File: config.mk
export PLATFORM = asap7
export DESIGN_NAME = serial_match_sched
export DESIGN_NICKNAME = d
export VERILOG_FILES = /design/src/rtl/seq_sched_pkg.sv /design/src/rtl/seq_det_core.sv /design/src/rtl/serial_match_sched.sv
export SDC_FILE = /design/constraint.sdc
export NUM_CORES = 1
export LEC_CHECK = 0
export BUFFER_PORTS_ARGS = -buffer_cell BUFx2_ASAP7_75t_R
export CAP_MARGIN = 0
export CORE_MARGIN = 1.2
export CORE_UTILIZATION = 45
export CORNER = WC
export CTS_CLUSTER_DIAMETER = 15
export DETAILED_ROUTE_END_ITERATION = 8
export PLACE_DENSITY = 0.69
export SYNTH_ARGS = -nofsm -noshare
export SYNTH_HDL_FRONTEND = slang
export SYNTH_HIERARCHICAL = 1
export SYNTH_MINIMUM_KEEP_SIZE = 0
export SYNTH_SLANG_ARGS = --single-unit
File: constraint.sdc
# times in ps, capacitances in fF
create_clock -name Clk -period 410 [get_ports Clk]
set_input_delay 41 -clock Clk [delete_from_list [all_inputs] [get_ports Clk]]
set_output_delay 41 -clock Clk [all_outputs]
set_load 0.5 [all_outputs]
File: src/rtl/seq_sched_pkg.sv
// Shared types and constants for the round-robin serial pattern-match scheduler.
package seq_sched_pkg;

    localparam int unsigned PAT_LEN = 3;
    localparam logic [PAT_LEN-1:0] DEFAULT_PATTERN = 3'b101;

    typedef enum logic [1:0] {
        S_IDLE   = 2'd0,
        S_GRANT  = 2'd1,
        S_SHIFT  = 2'd2,
        S_REPORT = 2'd3
    } state_t;

endpackage

File: src/rtl/seq_det_core.sv
// Overlapping serial pattern detector with a Mealy match output.
// The history only counts as valid once PAT_LEN-1 bits have arrived since the last clear.
module seq_det_core
    import seq_sched_pkg::*;
#(
    parameter logic [PAT_LEN-1:0] PATTERN = DEFAULT_PATTERN
) (
    input  logic Clk,
    input  logic Rst,
    input  logic clr,
    input  logic w,
    output logic z
);

    localparam int unsigned HW = PAT_LEN - 1;
    localparam int unsigned FW = $clog2(PAT_LEN);

    logic [HW-1:0] r_hist;
    logic [FW-1:0] r_fill;

    assign z = (r_fill == FW'(HW)) && ({r_hist, w} == PATTERN);

    always_ff @(posedge Clk) begin
        if (Rst || clr) begin
            r_hist <= '0;
            r_fill <= '0;
        end else begin
            r_hist <= HW'({r_hist, w});
            if (r_fill != FW'(HW)) begin
                r_fill <= r_fill + FW'(1);
            end
        end
    end

endmodule

File: src/rtl/serial_match_sched.sv
// Round-robin arbiter that serialises the winner's word MSB first through the
// pattern detector and reports the number of matches with the winner's index.
module serial_match_sched
    import seq_sched_pkg::*;
#(
    parameter int unsigned        NREQ    = 4,
    parameter int unsigned        WIDTH   = 8,
    parameter logic [PAT_LEN-1:0] PATTERN = DEFAULT_PATTERN
) (
    input  logic                    Clk,
    input  logic                    Rst,
    input  logic [NREQ-1:0]         req,
    input  logic [NREQ*WIDTH-1:0]   data,
    output logic [NREQ-1:0]         grant,
    output logic                    busy,
    output logic                    done,
    output logic [$clog2(NREQ)-1:0] done_id,
    output logic [$clog2(WIDTH):0]  match_cnt
);

    localparam int unsigned IDW = $clog2(NREQ);
    localparam int unsigned CW  = $clog2(WIDTH) + 1;
    localparam int unsigned BCW = $clog2(WIDTH);

    state_t           r_state, w_state_nxt;
    logic [IDW-1:0]   r_ptr, w_ptr_nxt;
    logic [IDW-1:0]   r_winner, w_winner_nxt;
    logic [WIDTH-1:0] r_word, w_word_nxt;
    logic [BCW-1:0]   r_bit_cnt, w_bit_cnt_nxt;
    logic [CW-1:0]    r_cnt, w_cnt_nxt;
    logic [NREQ-1:0]  r_grant, w_grant_nxt;
    logic             r_busy, w_busy_nxt;
    logic             r_done, w_done_nxt;
    logic [IDW-1:0]   r_done_id, w_done_id_nxt;

    logic             w_found;
    logic [IDW-1:0]   w_arb;
    logic [IDW-1:0]   w_idx;
    logic [WIDTH-1:0] w_sel_word;
    logic             w_clr;
    logic             w_z;

    assign grant     = r_grant;
    assign busy      = r_busy;
    assign done      = r_done;
    assign done_id   = r_done_id;
    assign match_cnt = r_cnt;

    assign w_sel_word = WIDTH'(data >> (r_winner * WIDTH));

    // Round-robin search: first asserted request at or after r_ptr wins.
    always_comb begin
        w_found = 1'b0;
        w_arb   = '0;
        w_idx   = '0;
        for (int unsigned k = 0; k < NREQ; k++) begin
            w_idx = IDW'((32'(r_ptr) + k) % NREQ);
            if (!w_found && req[w_idx]) begin
                w_found = 1'b1;
                w_arb   = w_idx;
            end
        end
    end

    seq_det_core #(
        .PATTERN(PATTERN)
    ) u_det (
        .Clk(Clk),
        .Rst(Rst),
        .clr(w_clr),
        .w  (r_word[WIDTH-1]),
        .z  (w_z)
    );

    always_ff @(posedge Clk) begin
        if (Rst) begin
            r_state   <= S_IDLE;
            r_ptr     <= '0;
            r_winner  <= '0;
            r_word    <= '0;
            r_bit_cnt <= '0;
            r_cnt     <= '0;
            r_grant   <= '0;
            r_busy    <= 1'b0;
            r_done    <= 1'b0;
            r_done_id <= '0;
        end else begin
            r_state   <= w_state_nxt;
            r_ptr     <= w_ptr_nxt;
            r_winner  <= w_winner_nxt;
            r_word    <= w_word_nxt;
            r_bit_cnt <= w_bit_cnt_nxt;
            r_cnt     <= w_cnt_nxt;
            r_grant   <= w_grant_nxt;
            r_busy    <= w_busy_nxt;
            r_done    <= w_done_nxt;
            r_done_id <= w_done_id_nxt;
        end
    end

    // Sequencing FSM; registered outputs are computed one cycle ahead of their state.
    always_comb begin
        w_state_nxt   = r_state;
        w_ptr_nxt     = r_ptr;
        w_winner_nxt  = r_winner;
        w_word_nxt    = r_word;
        w_bit_cnt_nxt = r_bit_cnt;
        w_cnt_nxt     = r_cnt;
        w_grant_nxt   = '0;
        w_busy_nxt    = r_busy;
        w_done_nxt    = 1'b0;
        w_done_id_nxt = r_done_id;
        w_clr         = 1'b0;
        case (r_state)
            S_IDLE: begin
                if (w_found) begin
                    w_state_nxt  = S_GRANT;
                    w_winner_nxt = w_arb;
                    w_ptr_nxt    = IDW'((32'(w_arb) + 1) % NREQ);
                    w_grant_nxt  = NREQ'(1) << w_arb;
                    w_busy_nxt   = 1'b1;
                    w_cnt_nxt    = '0;
                end
            end
            S_GRANT: begin
                w_state_nxt   = S_SHIFT;
                w_word_nxt    = w_sel_word;
                w_bit_cnt_nxt = '0;
                w_clr         = 1'b1;
            end
            S_SHIFT: begin
                w_word_nxt = r_word << 1;
                if (w_z) begin
                    w_cnt_nxt = r_cnt + CW'(1);
                end
                if (r_bit_cnt == BCW'(WIDTH - 1)) begin
                    w_state_nxt   = S_REPORT;
                    w_done_nxt    = 1'b1;
                    w_done_id_nxt = r_winner;
                end else begin
                    w_bit_cnt_nxt = r_bit_cnt + BCW'(1);
                end
            end
            S_REPORT: begin
                w_state_nxt = S_IDLE;
                w_busy_nxt  = 1'b0;
            end
            default: begin
                w_state_nxt = S_IDLE;
            end
        endcase
    end

endmodule

==> impl_metrics.csv, run 1 <==
group,metric,value,unit
global_route,m2_usage,13.3,%
die,fp.coreArea,59.2,sq um
min_path,holdPathEnd,"grant[2]",
min_path,whs_path_depth,3,
global_route,m3_usage,9.37,%
clock_tree,htreeDepth,2,
logic_synthesis,synthCells,233,
die,die_y,10.3,um
clock_tree,clock_latency,76,ps
die,die_w,10.3,um
setup_path,crit_chain,"BUFx2 > NAND2x1 > OA211x2 > OR3x1 > AOI221x1",
setup_path,crit_slowest_cell,"DFFHQNx2",
clock_tree,cts-root-buf,"BUFx2",
logic_synthesis,syn_avg_cell_area,0.121,sq um
detailed_routing,routed-via-count,1994,
detailed_routing,drt-pass1-iter-count,3,
logic_synthesis,ys_types,34,
logic_synthesis,ys_seq_elements,33,
finish,syn_to_final_growth,19.1,%
clock_tree,clockBufferDepth,2,
sta,fmax,2.72,GHz
logic_synthesis,synth_seq_area_share,34.1,%
global_route,grt_pass1_wl,804,um
power_and_ir_drop,power,213,uW
setup_path,reg2reg_from,"r_winner[1]",
setup_path,crit_required,463,ps
setup_path,max_stage_delay,131,ps
die,dieArea,106,sq um
status,status,"finished clean",
sta,drv_slew,0,
place,post-dp-hpwl,378,um
detailed_routing,drt_iter0_drc,33,
sta,final.setup_skew,7.88,ps
setup_path,setup.worst_path.class,"reg2reg",
sta,setup_slack,42.1,ps
setup_path,rrSetupSlack,42,ps
run,drv_cap,0,
clock_tree,clkSlewWorstSetupHoldPaths,48,ps
setup_path,end_kind,"flop",
detailed_routing,drc,0,
detailed_routing,drt-vias-per-instance,5.88,
setup_path,r2r_end,"r_word[3]",
clock_tree,cts_tree,"built",
finish,nets,320,
detailed_routing,antenna_left,0,
finish,fin_cells,339,
place,io_buffer_count,49,
place,dp.cells,331,
global_route,grt_pass1_vias,1813,
finish,multi_input_area,15.3,sq um
logic_synthesis,synth_area,28.2,sq um
die,ioPinCount,50,
min_path,worst_hold_startpoint,"Rst",
place,place_ws,49.7,ps
power_and_ir_drop,leakage,0.392,uW
finish,num-fill-cells,351,
clock_tree,cts_buffers,5,
min_path,min_path_type,"in2reg",
sta,post-route-period-util,89.7,%
logic_synthesis,syn-num-nets,271,
sta,slew_headroom,57.6,%
setup_path,cp_max_fo,12,
global_route,grt.busiest_layer,"M2",
sta,finalSetupTns,0,ps
detailed_routing,routed_wl,484,um
global_route,track_usage,5.64,%
clock_tree,hold_buffers,0,
clock_tree,cts.repair.resized,0,
finish,regArea,9.64,sq um
clock_tree,cts_sinks,33,
global_route,grt_max_degree,17,
logic_synthesis,ys.warnings.count,33,
detailed_routing,wl_per_cell,1.43,um
sta,layout_min_cycle_time,368,ps
power_and_ir_drop,vdd_ir_drop_max,1600,uV
setup_path,crit_arrival,420,ps
global_route,grt_use_m4,2.83,%
die,fp-row-count,28,
clock_tree,cts_setup_buffers,0,
sta,worst_slew_pin_slew,136,ps
die,start_util,47.7,%
setup_path,startpoint_type,"flop",
setup_path,reg2reg_depth,5,
sta,setup_violations,0,
sta,hold_viol,0,
finish,antenna_cells,0,
global_route,grt_overflow,0,
place,gp_congestion,0.515,
place,place_area,32.7,sq um
sta,rsz0062_at_grt,"false",
power_and_ir_drop,p_per_area,6350,nW/um^2
finish,final_area,33.6,sq um
finish,drive_above_1_share,47.0,%
[layout make-up]
cell class / count / area share [%]
Clock buffer: 8 / 2.52
Timing Repair Buffer: 57 / 12.6
Inverter: 43 / 5.95
Multi-Input combinational cell: 142 / 45.4
Tap cell: 56 / 4.86
Sequential cell: 33 / 28.7
[synth_stat cells (all sizes together)]
master  number  area share [%]
NAND3        2             2.1
AND4         2            0.78
OA21         7             2.5
OA211       27              11
OAI21        2            0.83
NOR2         7             2.2
AO221        1            0.52
OR3         14             4.3
AOI211       6             3.7
AOI221       1            0.72
DFFHQN      33              34
OR4          1            0.41
NAND2       23             7.1
AO22         1            0.47
OR2          4             1.2
AND3         8             2.5
AOI21        5             2.1
INV         43             7.1
OA22         3             1.6
AO21         8             2.5
BUF         15             4.8
AND2        17             5.5
XNOR2        2             1.2
XOR2         1            0.62
[state kept, by name, indices dropped and copies added (netlist names)]
| name | cells |
|---|---|
| busy | 1 |
| r_word | 8 |
| u_det/r_fill | 2 |
| r_state | 2 |
| done_id | 2 |
| grant | 4 |
| r_ptr | 2 |
| match_cnt | 4 |
| r_winner | 2 |
| done | 1 |
| r_bit_cnt | 3 |
| u_det/r_hist | 2 |
[layout by cell type (no fill, tap or decap), types with 2 or more instances in the layout]
cell type	instances
BUFx2	62
INVx1	39
DFFHQNx1	32
OA211x2	27
NAND2x1	23
AND2x2	16
OR3x1	14
AO21x1	8
AND3x1	7
OA21x2	7
NOR2x1	7
AOI211x1	6
AOI21x1	5
OR2x2	4
OA22x2	3
INVx2	2
NAND3x2	2
XNOR2x1	2
OAI21x1	2
BUFx10	2
[critical path, delay by kind of cell, from the launching register on]
| kind | cells | cell delay (ps) |
|---|---|---|
| AOI/OAI and AO/OA | 2 | 75 |
| DFF | 1 | 131 |
| and+or+nand+nor | 2 | 66 |
| buffers and inverters | 1 | 71 |
[layer usage]
metal	vias up	wire (um)
M2	1016	219
M3	96	199
M4	17	47
M1	865	-
M7	-	0
M5	0	17
M6	0	0
[through the flow]
step | util (%) | hold slack (ps)
after floorplan | - | 51.8
after detailed placement | 55.3 | 89.3
after CTS | 56.7 | 32.2
final | 56.7 | 34.9
after global placement | 55.3 | 88.5
after global routing | 56.7 | 31.8
[power breakdown]
part / total [uW] / switching (uW) / internal (uW)
combinational: 67.0 / 30.1 / 36.6
clock: 52.3 / 24.8 / 27.5
sequential: 94.1 / 7.29 / 86.7
total: 213 / 62.2 / 151
[worst max path at each step]
stage                            from        end  slack [ps]
after floorplan           r_winner[0]  r_word[7]          67
after global placement    r_winner[1]  r_word[3]          55
after detailed placement  r_winner[1]  r_word[3]          50
after CTS                 r_winner[1]  r_word[3]          42
after global routing      r_winner[1]  r_word[3]          28
final                     r_winner[1]  r_word[3]          42
[logic make-up after synthesis]
logic type                count (synthesis)  synth area share (%)
AOI/OAI and AO/OA                        61                  26.0
buffers and inverters                    58                  11.8
xor gates and xnor gates                  3                  1.86
DFF                                      33                  34.1
and+or+nand+nor                          78                  26.1
(Power assumes the default switching activity.)
==> run 2, diff against run 1 <==
- ABC_AREA: unset -> 1
- RECOVER_POWER: unset -> 50
==> impl_metrics.csv, run 2 <==
group,metric,value,unit
status,status,"complete, but fails checks",
status,violations,"setup timing",
power_and_ir_drop,p_per_area,10500,nW/um^2
logic_synthesis,synth_seq_area_share,31.3,%
global_route,grt_pass1_wl,946,um
sta,setup_violations,11,
setup_path,cpMostUsedCell,"NAND2x2",
setup_path,crit_buf_inv,3,
detailed_routing,antenna_left,0,
sta,setup_slack,-23.8,ps
power_and_ir_drop,leakage,0.477,uW
clock_tree,htreeDepth,2,
sta,finalSetupTns,-159,ps
setup_path,crit_required,471,ps
global_route,m3_usage,11.5,%
detailed_routing,routed_wl,544,um
power_and_ir_drop,vdd_ir_drop_max,2630,uV
global_route,grt_pass1_vias,2282,
setup_path,crit_family,"flip-flops",
logic_synthesis,synth_area,30.7,sq um
detailed_routing,drt-vias-per-instance,5.44,
place,place_ws,-21.3,ps
finish,largest_register,"r_word",
detailed_routing,wl_m3,244,um
min_path,min_path_type,"in2reg",
logic_synthesis,ys_types,28,
clock_tree,cts_buffers,5,
logic_synthesis,ys.warnings.count,33,
sta,fmax,2.31,GHz
sta,final.setup_skew,8.02,ps
sta,hold_viol,0,
finish,final_cell_mix,"BUFx2, INVx1, DFFHQNx1",
global_route,track_usage,6.20,%
sta,worst_slew_pin_slew,162,ps
die,ioPinCount,50,
finish,syn_to_final_growth,29.2,%
clock_tree,clock_latency,78,ps
clock_tree,cts_tree,"built",
finish,layout_commonest_cell,"BUFx2",
die,die_w,10.7,um
clock_tree,cts_sinks,33,
place,io_buffer_count,49,
finish,largest_register_ff_count,8,
finish,drive_above_1_share,49.0,%
place,gp_congestion,0.537,
logic_synthesis,syn_avg_cell_area,0.114,sq um
sta,drv_slew,0,
place,post-dp-hpwl,444,um
die,fp.coreArea,66.5,sq um
logic_synthesis,synth_most_common_cell,"INVx1",
setup_path,cp_max_fo,6,
die,fp-row-count,30,
setup_path,rrSetupSlack,-24,ps
logic_synthesis,ys_seq_elements,33,
logic_synthesis,yosysTopAreaCellShare,31.3,%
logic_synthesis,syn-num-nets,307,
detailed_routing,drc,0,
logic_synthesis,yosys-top-cells-count,"INVx1, DFFHQNx1, AO21x1, NOR2x1",
die,die_y,10.7,um
run,drv_cap,0,
logic_synthesis,synthCells,269,
clock_tree,clkSlewWorstSetupHoldPaths,49,ps
global_route,grt_max_degree,18,
setup_path,setup.worst_path.class,"reg2reg",
setup_path,crit_arrival,495,ps
sta,rsz0062_at_grt,"true",
die,start_util,46.2,%
global_route,grt.busiest_layer,"M2",
place,dp.cells,393,
global_route,grt_overflow,0,
detailed_routing,wl_per_cell,1.32,um
logic_synthesis,synth.area.top_cells,"DFFHQNx1, AO21x1, NOR2x1",
setup_path,max_stage_delay,109,ps
setup_path,crit_slowest_cell,"DFFHQNx1",
die,dieArea,114,sq um
finish,antenna_cells,0,
detailed_routing,routed-via-count,2234,
power_and_ir_drop,power,415,uW
clock_tree,clockBufferDepth,2,
clock_tree,cts-root-buf,"BUFx2",
setup_path,end_kind,"flop",
finish,nets,388,
sta,layout_min_cycle_time,434,ps
finish,fin_cells,411,
setup_path,startpoint_type,"flop",
logic_synthesis,synth_largest_area_cell,"DFFHQNx1",
sta,post-route-period-util,106,%
logic_synthesis,synthFlopType,"DFFHQNx1",
detailed_routing,drt_iter0_drc,36,
finish,num-fill-cells,371,
detailed_routing,wl_m2,230,um
global_route,grt_use_m4,2.83,%
global_route,m2_usage,14.1,%
detailed_routing,wl_m4,43,um
logic_synthesis,async_reset_ff_share,0,%
setup_path,crit_chain,"BUFx3 > XOR2x2 > OAI21x1 > NAND2x2 > NOR2x1 > INVx1 > AOI21x1 > INVx2 > NAND2x2 > NAND2x2",
sta,slew_headroom,49.2,%
detailed_routing,drt-pass1-iter-count,3,
==> run 2: changes by cell type in the layout (fill, tap and decap cells not counted), sizes merged, moves of 7 or more <==
cell   change
BUF       +29
AO22      +14
OA21       +7
OA211     -24
NOR2      +20
NAND2      +9
AO21      +17
OR3       -14
AND2       +7
==> run 2: per-stage QoR <==
| stage | util, % | cell area (sq um) | hold slack (ps) |
|---|---|---|---|
| 4_1_cts | 58.8 | 39.1 | 2.95 |
| 3_5_place_dp | 56.1 | 37.3 | 76.2 |
| 5_1_grt | 59.8 | 39.7 | 3.23 |
| 6_report | 59.8 | 39.7 | 4.47 |
| 3_3_place_gp | 56.1 | 37.3 | 76.2 |
| 2_1_floorplan | - | 30.9 | 36.3 |
==> run 2: cell families (layout without fill, tap and decap cells) <==
logic type             after synthesis  count (layout)  synth area share (%)
AO/OA/AOI/OAI                       72              72                  25.3
flip-flops                          33              33                  31.3
XOR/XNOR                             2               2                  1.04
AND/OR/NAND/NOR                    102             102                  32.1
buffers and inverters               60             142                  10.3
==> run 2: what timing repair did <==
item / in CTS / in global routing
gates cloned: 1 / 0
gates resized for setup: 3 / 6
setup buffers: 4 / 3
hold buffers: 2 / 0
pin swaps: 8 / 10
endpoints found under the hold margin: 1 / 0
endpoints found under the setup margin: 11 / 13
==> run 2: final timing paths <==
path	start	end	cells past startpoint
worst max register to register	r_ptr[0]	r_ptr[1]	10
worst min-delay path	Rst	r_state[1]	3
worst max-delay path	r_ptr[0]	r_ptr[1]	10
worst min register to register	u_det/r_hist[0]	u_det/r_hist[1]	1
==> run 2: power breakdown <==
group,switching [uW],leakage [uW],internal [uW],total [uW]
logic,113,0.366,118,232
registers,11.3,0.0874,101,113
clock network,25.7,0.0231,44.8,70.5
==> run 2: per-layer routing <==
metal	vias up	share of wire [%]
M7	-	0
M6	0	0
M5	0	4.6
M4	32	7.9
M3	87	45
M2	1103	42
M1	1012	-
==> run 2: tightest hold or removal path, stage by stage <==
cell	delay (ps)
BUFx2	24
BUFx2	29
NOR2x1	14
==> run 2: cell type report <==
cell class              instances  area, sq um  share of cell area [%]
well taps                      60         1.75                    4.40
flip-flops and latches         33         9.62                    24.2
clock buffers                   8         1.21                    3.05
inverters                      48         2.23                    5.61
multi-input cells             176         18.4                    46.2
repair buffers                 86         6.55                    16.5
==> run 3, diff against run 2 <==
--- a/config.mk
+++ b/config.mk
@@ -10,2 +10,3 @@
 export CAP_MARGIN = 0
+export CORE_ASPECT_RATIO = 0.7
 export CORE_MARGIN = 1.2
--- a/constraint.sdc
+++ b/constraint.sdc
@@ -4,2 +4,2 @@
 set_output_delay 41 -clock Clk [all_outputs]
-set_load 0.5 [all_outputs]
+set_load 1 [all_outputs]
==> impl_metrics.csv, run 3 (synthesis results as in run 2) <==
group,metric,value,unit
detailed_routing,drc,0,
clock_tree,clockBufferDepth,2,
die,ioPinCount,50,
clock_tree,cts_buffers,5,
setup_path,reg2reg_from,"r_ptr[0]",
power_and_ir_drop,leakage,0.458,uW
finish,final_cell_mix,"BUFx2, INVx1, DFFHQNx1",
die,fp.coreArea,66.3,sq um
finish,layout_commonest_cell,"BUFx2",
die,dieArea,114,sq um
sta,setup_slack,-27.7,ps
die,die_w,12.3,um
clock_tree,clock_latency,77,ps
setup_path,startpoint_type,"flop",
finish,final_area,38.7,sq um
global_route,grt_use_m4,3.38,%
global_route,grt_overflow,0,
setup_path,r2r_end,"r_ptr[1]",
min_path,worst_hold_startpoint,"Rst",
sta,final.setup_skew,8.45,ps
detailed_routing,routed_wl,571,um
detailed_routing,wl_m3,227,um
sta,rsz0062_at_grt,"true",
clock_tree,cts_tree,"built",
setup_path,end_kind,"flop",
place,io_buffer_count,49,
global_route,grt.busiest_layer,"M2",
place,place_area,37.2,sq um
place,dp.cells,385,
global_route,grt_max_degree,18,
sta,hold_viol,0,
detailed_routing,wl_per_cell,1.42,um
sta,slew_headroom,47.5,%
sta,drv_slew,0,
status,violations,"setup timing",
sta,worst_slew_pin_slew,168,ps
min_path,min_path_type,"in2reg",
finish,nets,389,
clock_tree,htreeDepth,2,
global_route,grt_pass1_vias,2282,
sta,fmax,2.28,GHz
sta,post-route-period-util,107,%
finish,antenna_cells,0,
global_route,m3_usage,10.4,%
min_path,holdPathEnd,"r_bit_cnt[1]",
global_route,grt_pass1_wl,963,um
clock_tree,cts-root-buf,"BUFx2",
place,gp_congestion,0.509,
run,drv_cap,0,
power_and_ir_drop,vdd_ir_drop_max,3100,uV
setup_path,crit_required,471,ps
die,die_y,9.32,um
finish,fin_cells,402,
clock_tree,clkSlewWorstSetupHoldPaths,50,ps
detailed_routing,routed-via-count,2323,
status,status,"complete, but fails checks",
clock_tree,cts_sinks,33,
detailed_routing,wl_m2,252,um
setup_path,cp_max_fo,4,
setup_path,setup.worst_path.class,"reg2reg",
die,fp-row-count,25,
power_and_ir_drop,p_per_area,9910,nW/um^2
setup_path,reg2reg_depth,9,
detailed_routing,antenna_left,0,
detailed_routing,wl_m4,62,um
place,post-dp-hpwl,466,um
finish,largest_register_ff_count,8,
finish,largest_register,"r_word",
setup_path,rrSetupSlack,-28,ps
detailed_routing,drt-pass1-iter-count,2,
detailed_routing,drt-vias-per-instance,5.78,
global_route,m2_usage,15.4,%
global_route,track_usage,6.40,%
sta,layout_min_cycle_time,438,ps
min_path,whs_path_depth,4,
setup_path,crit_arrival,498,ps
die,start_util,46.4,%
detailed_routing,drt_iter0_drc,44,
finish,syn_to_final_growth,25.7,%
finish,drive_above_1_share,48.0,%
sta,setup_violations,12,
run 3: worst max-delay path by stage:
stage          startpoint           end  slack (ps)  cells past startpoint
2_1_floorplan    r_ptr[0]      r_ptr[1]         -31                      9
3_3_place_gp     r_ptr[0]  match_cnt[1]         -16                      9
3_5_place_dp     r_ptr[0]      r_ptr[1]         -25                      9
4_1_cts          r_ptr[0]      r_ptr[1]         -26                      9
5_1_grt          r_ptr[0]      r_ptr[1]         -47                     10
6_report         r_ptr[0]      r_ptr[1]         -28                      9
run 3: layout make-up:
class | instances | area (sq um)
Fill cell | 397 | 27.7
Multi-Input combinational cell | 176 | 18.1
Sequential cell | 33 | 9.62
Timing Repair Buffer | 87 | 6.60
Inverter | 48 | 2.22
Tap cell | 50 | 1.46
Clock buffer | 7 | 0.554
Clock inverter | 1 | 0.0729
run 3: worst max-delay path, stage by stage, from the launching register on:
cell and delay (ps):
DFFHQNx1 113, BUFx3 53, OAI21x1 39, NOR2x2 37
AOI21x1 36, NAND2x1 32, INVx1 25, OA21x2 44
NAND2x2 21, NAND2x2 19
run 3: per-layer routing:
metal	vias up	part of all wire (%)
M1	1015	-
M2	1163	44
M5	0	4.9
M4	33	11
M3	112	40
M6	0	0
M7	-	0
run 3: timing repair:
item	CTS	global route
endpoints found under the hold margin	1	2
gates cloned	0	1
pin swaps	2	11
hold buffers	1	1
gates resized for setup	2	4
setup buffers	1	6
endpoints found under the setup margin	13	13
run 3: where the power goes:
part           internal (uW)  switching, uW
sequential               101           10.9
combinational            116            113
clock                   15.8           25.0
total                    233            149
run 3: through the flow:
step	hold slack [ps]	util [%]	setup slack, ps	total power, uW	TNS (ps)
after floorplan	36.3	-	-31.4	288	-220
after global placement	77.0	56.0	-16.4	331	-104
after detailed placement	77.3	56.0	-24.7	334	-170
after CTS	1.40	57.2	-25.6	374	-205
after global routing	23.4	58.3	-46.6	401	-458
final	24.8	58.3	-27.7	383	-239
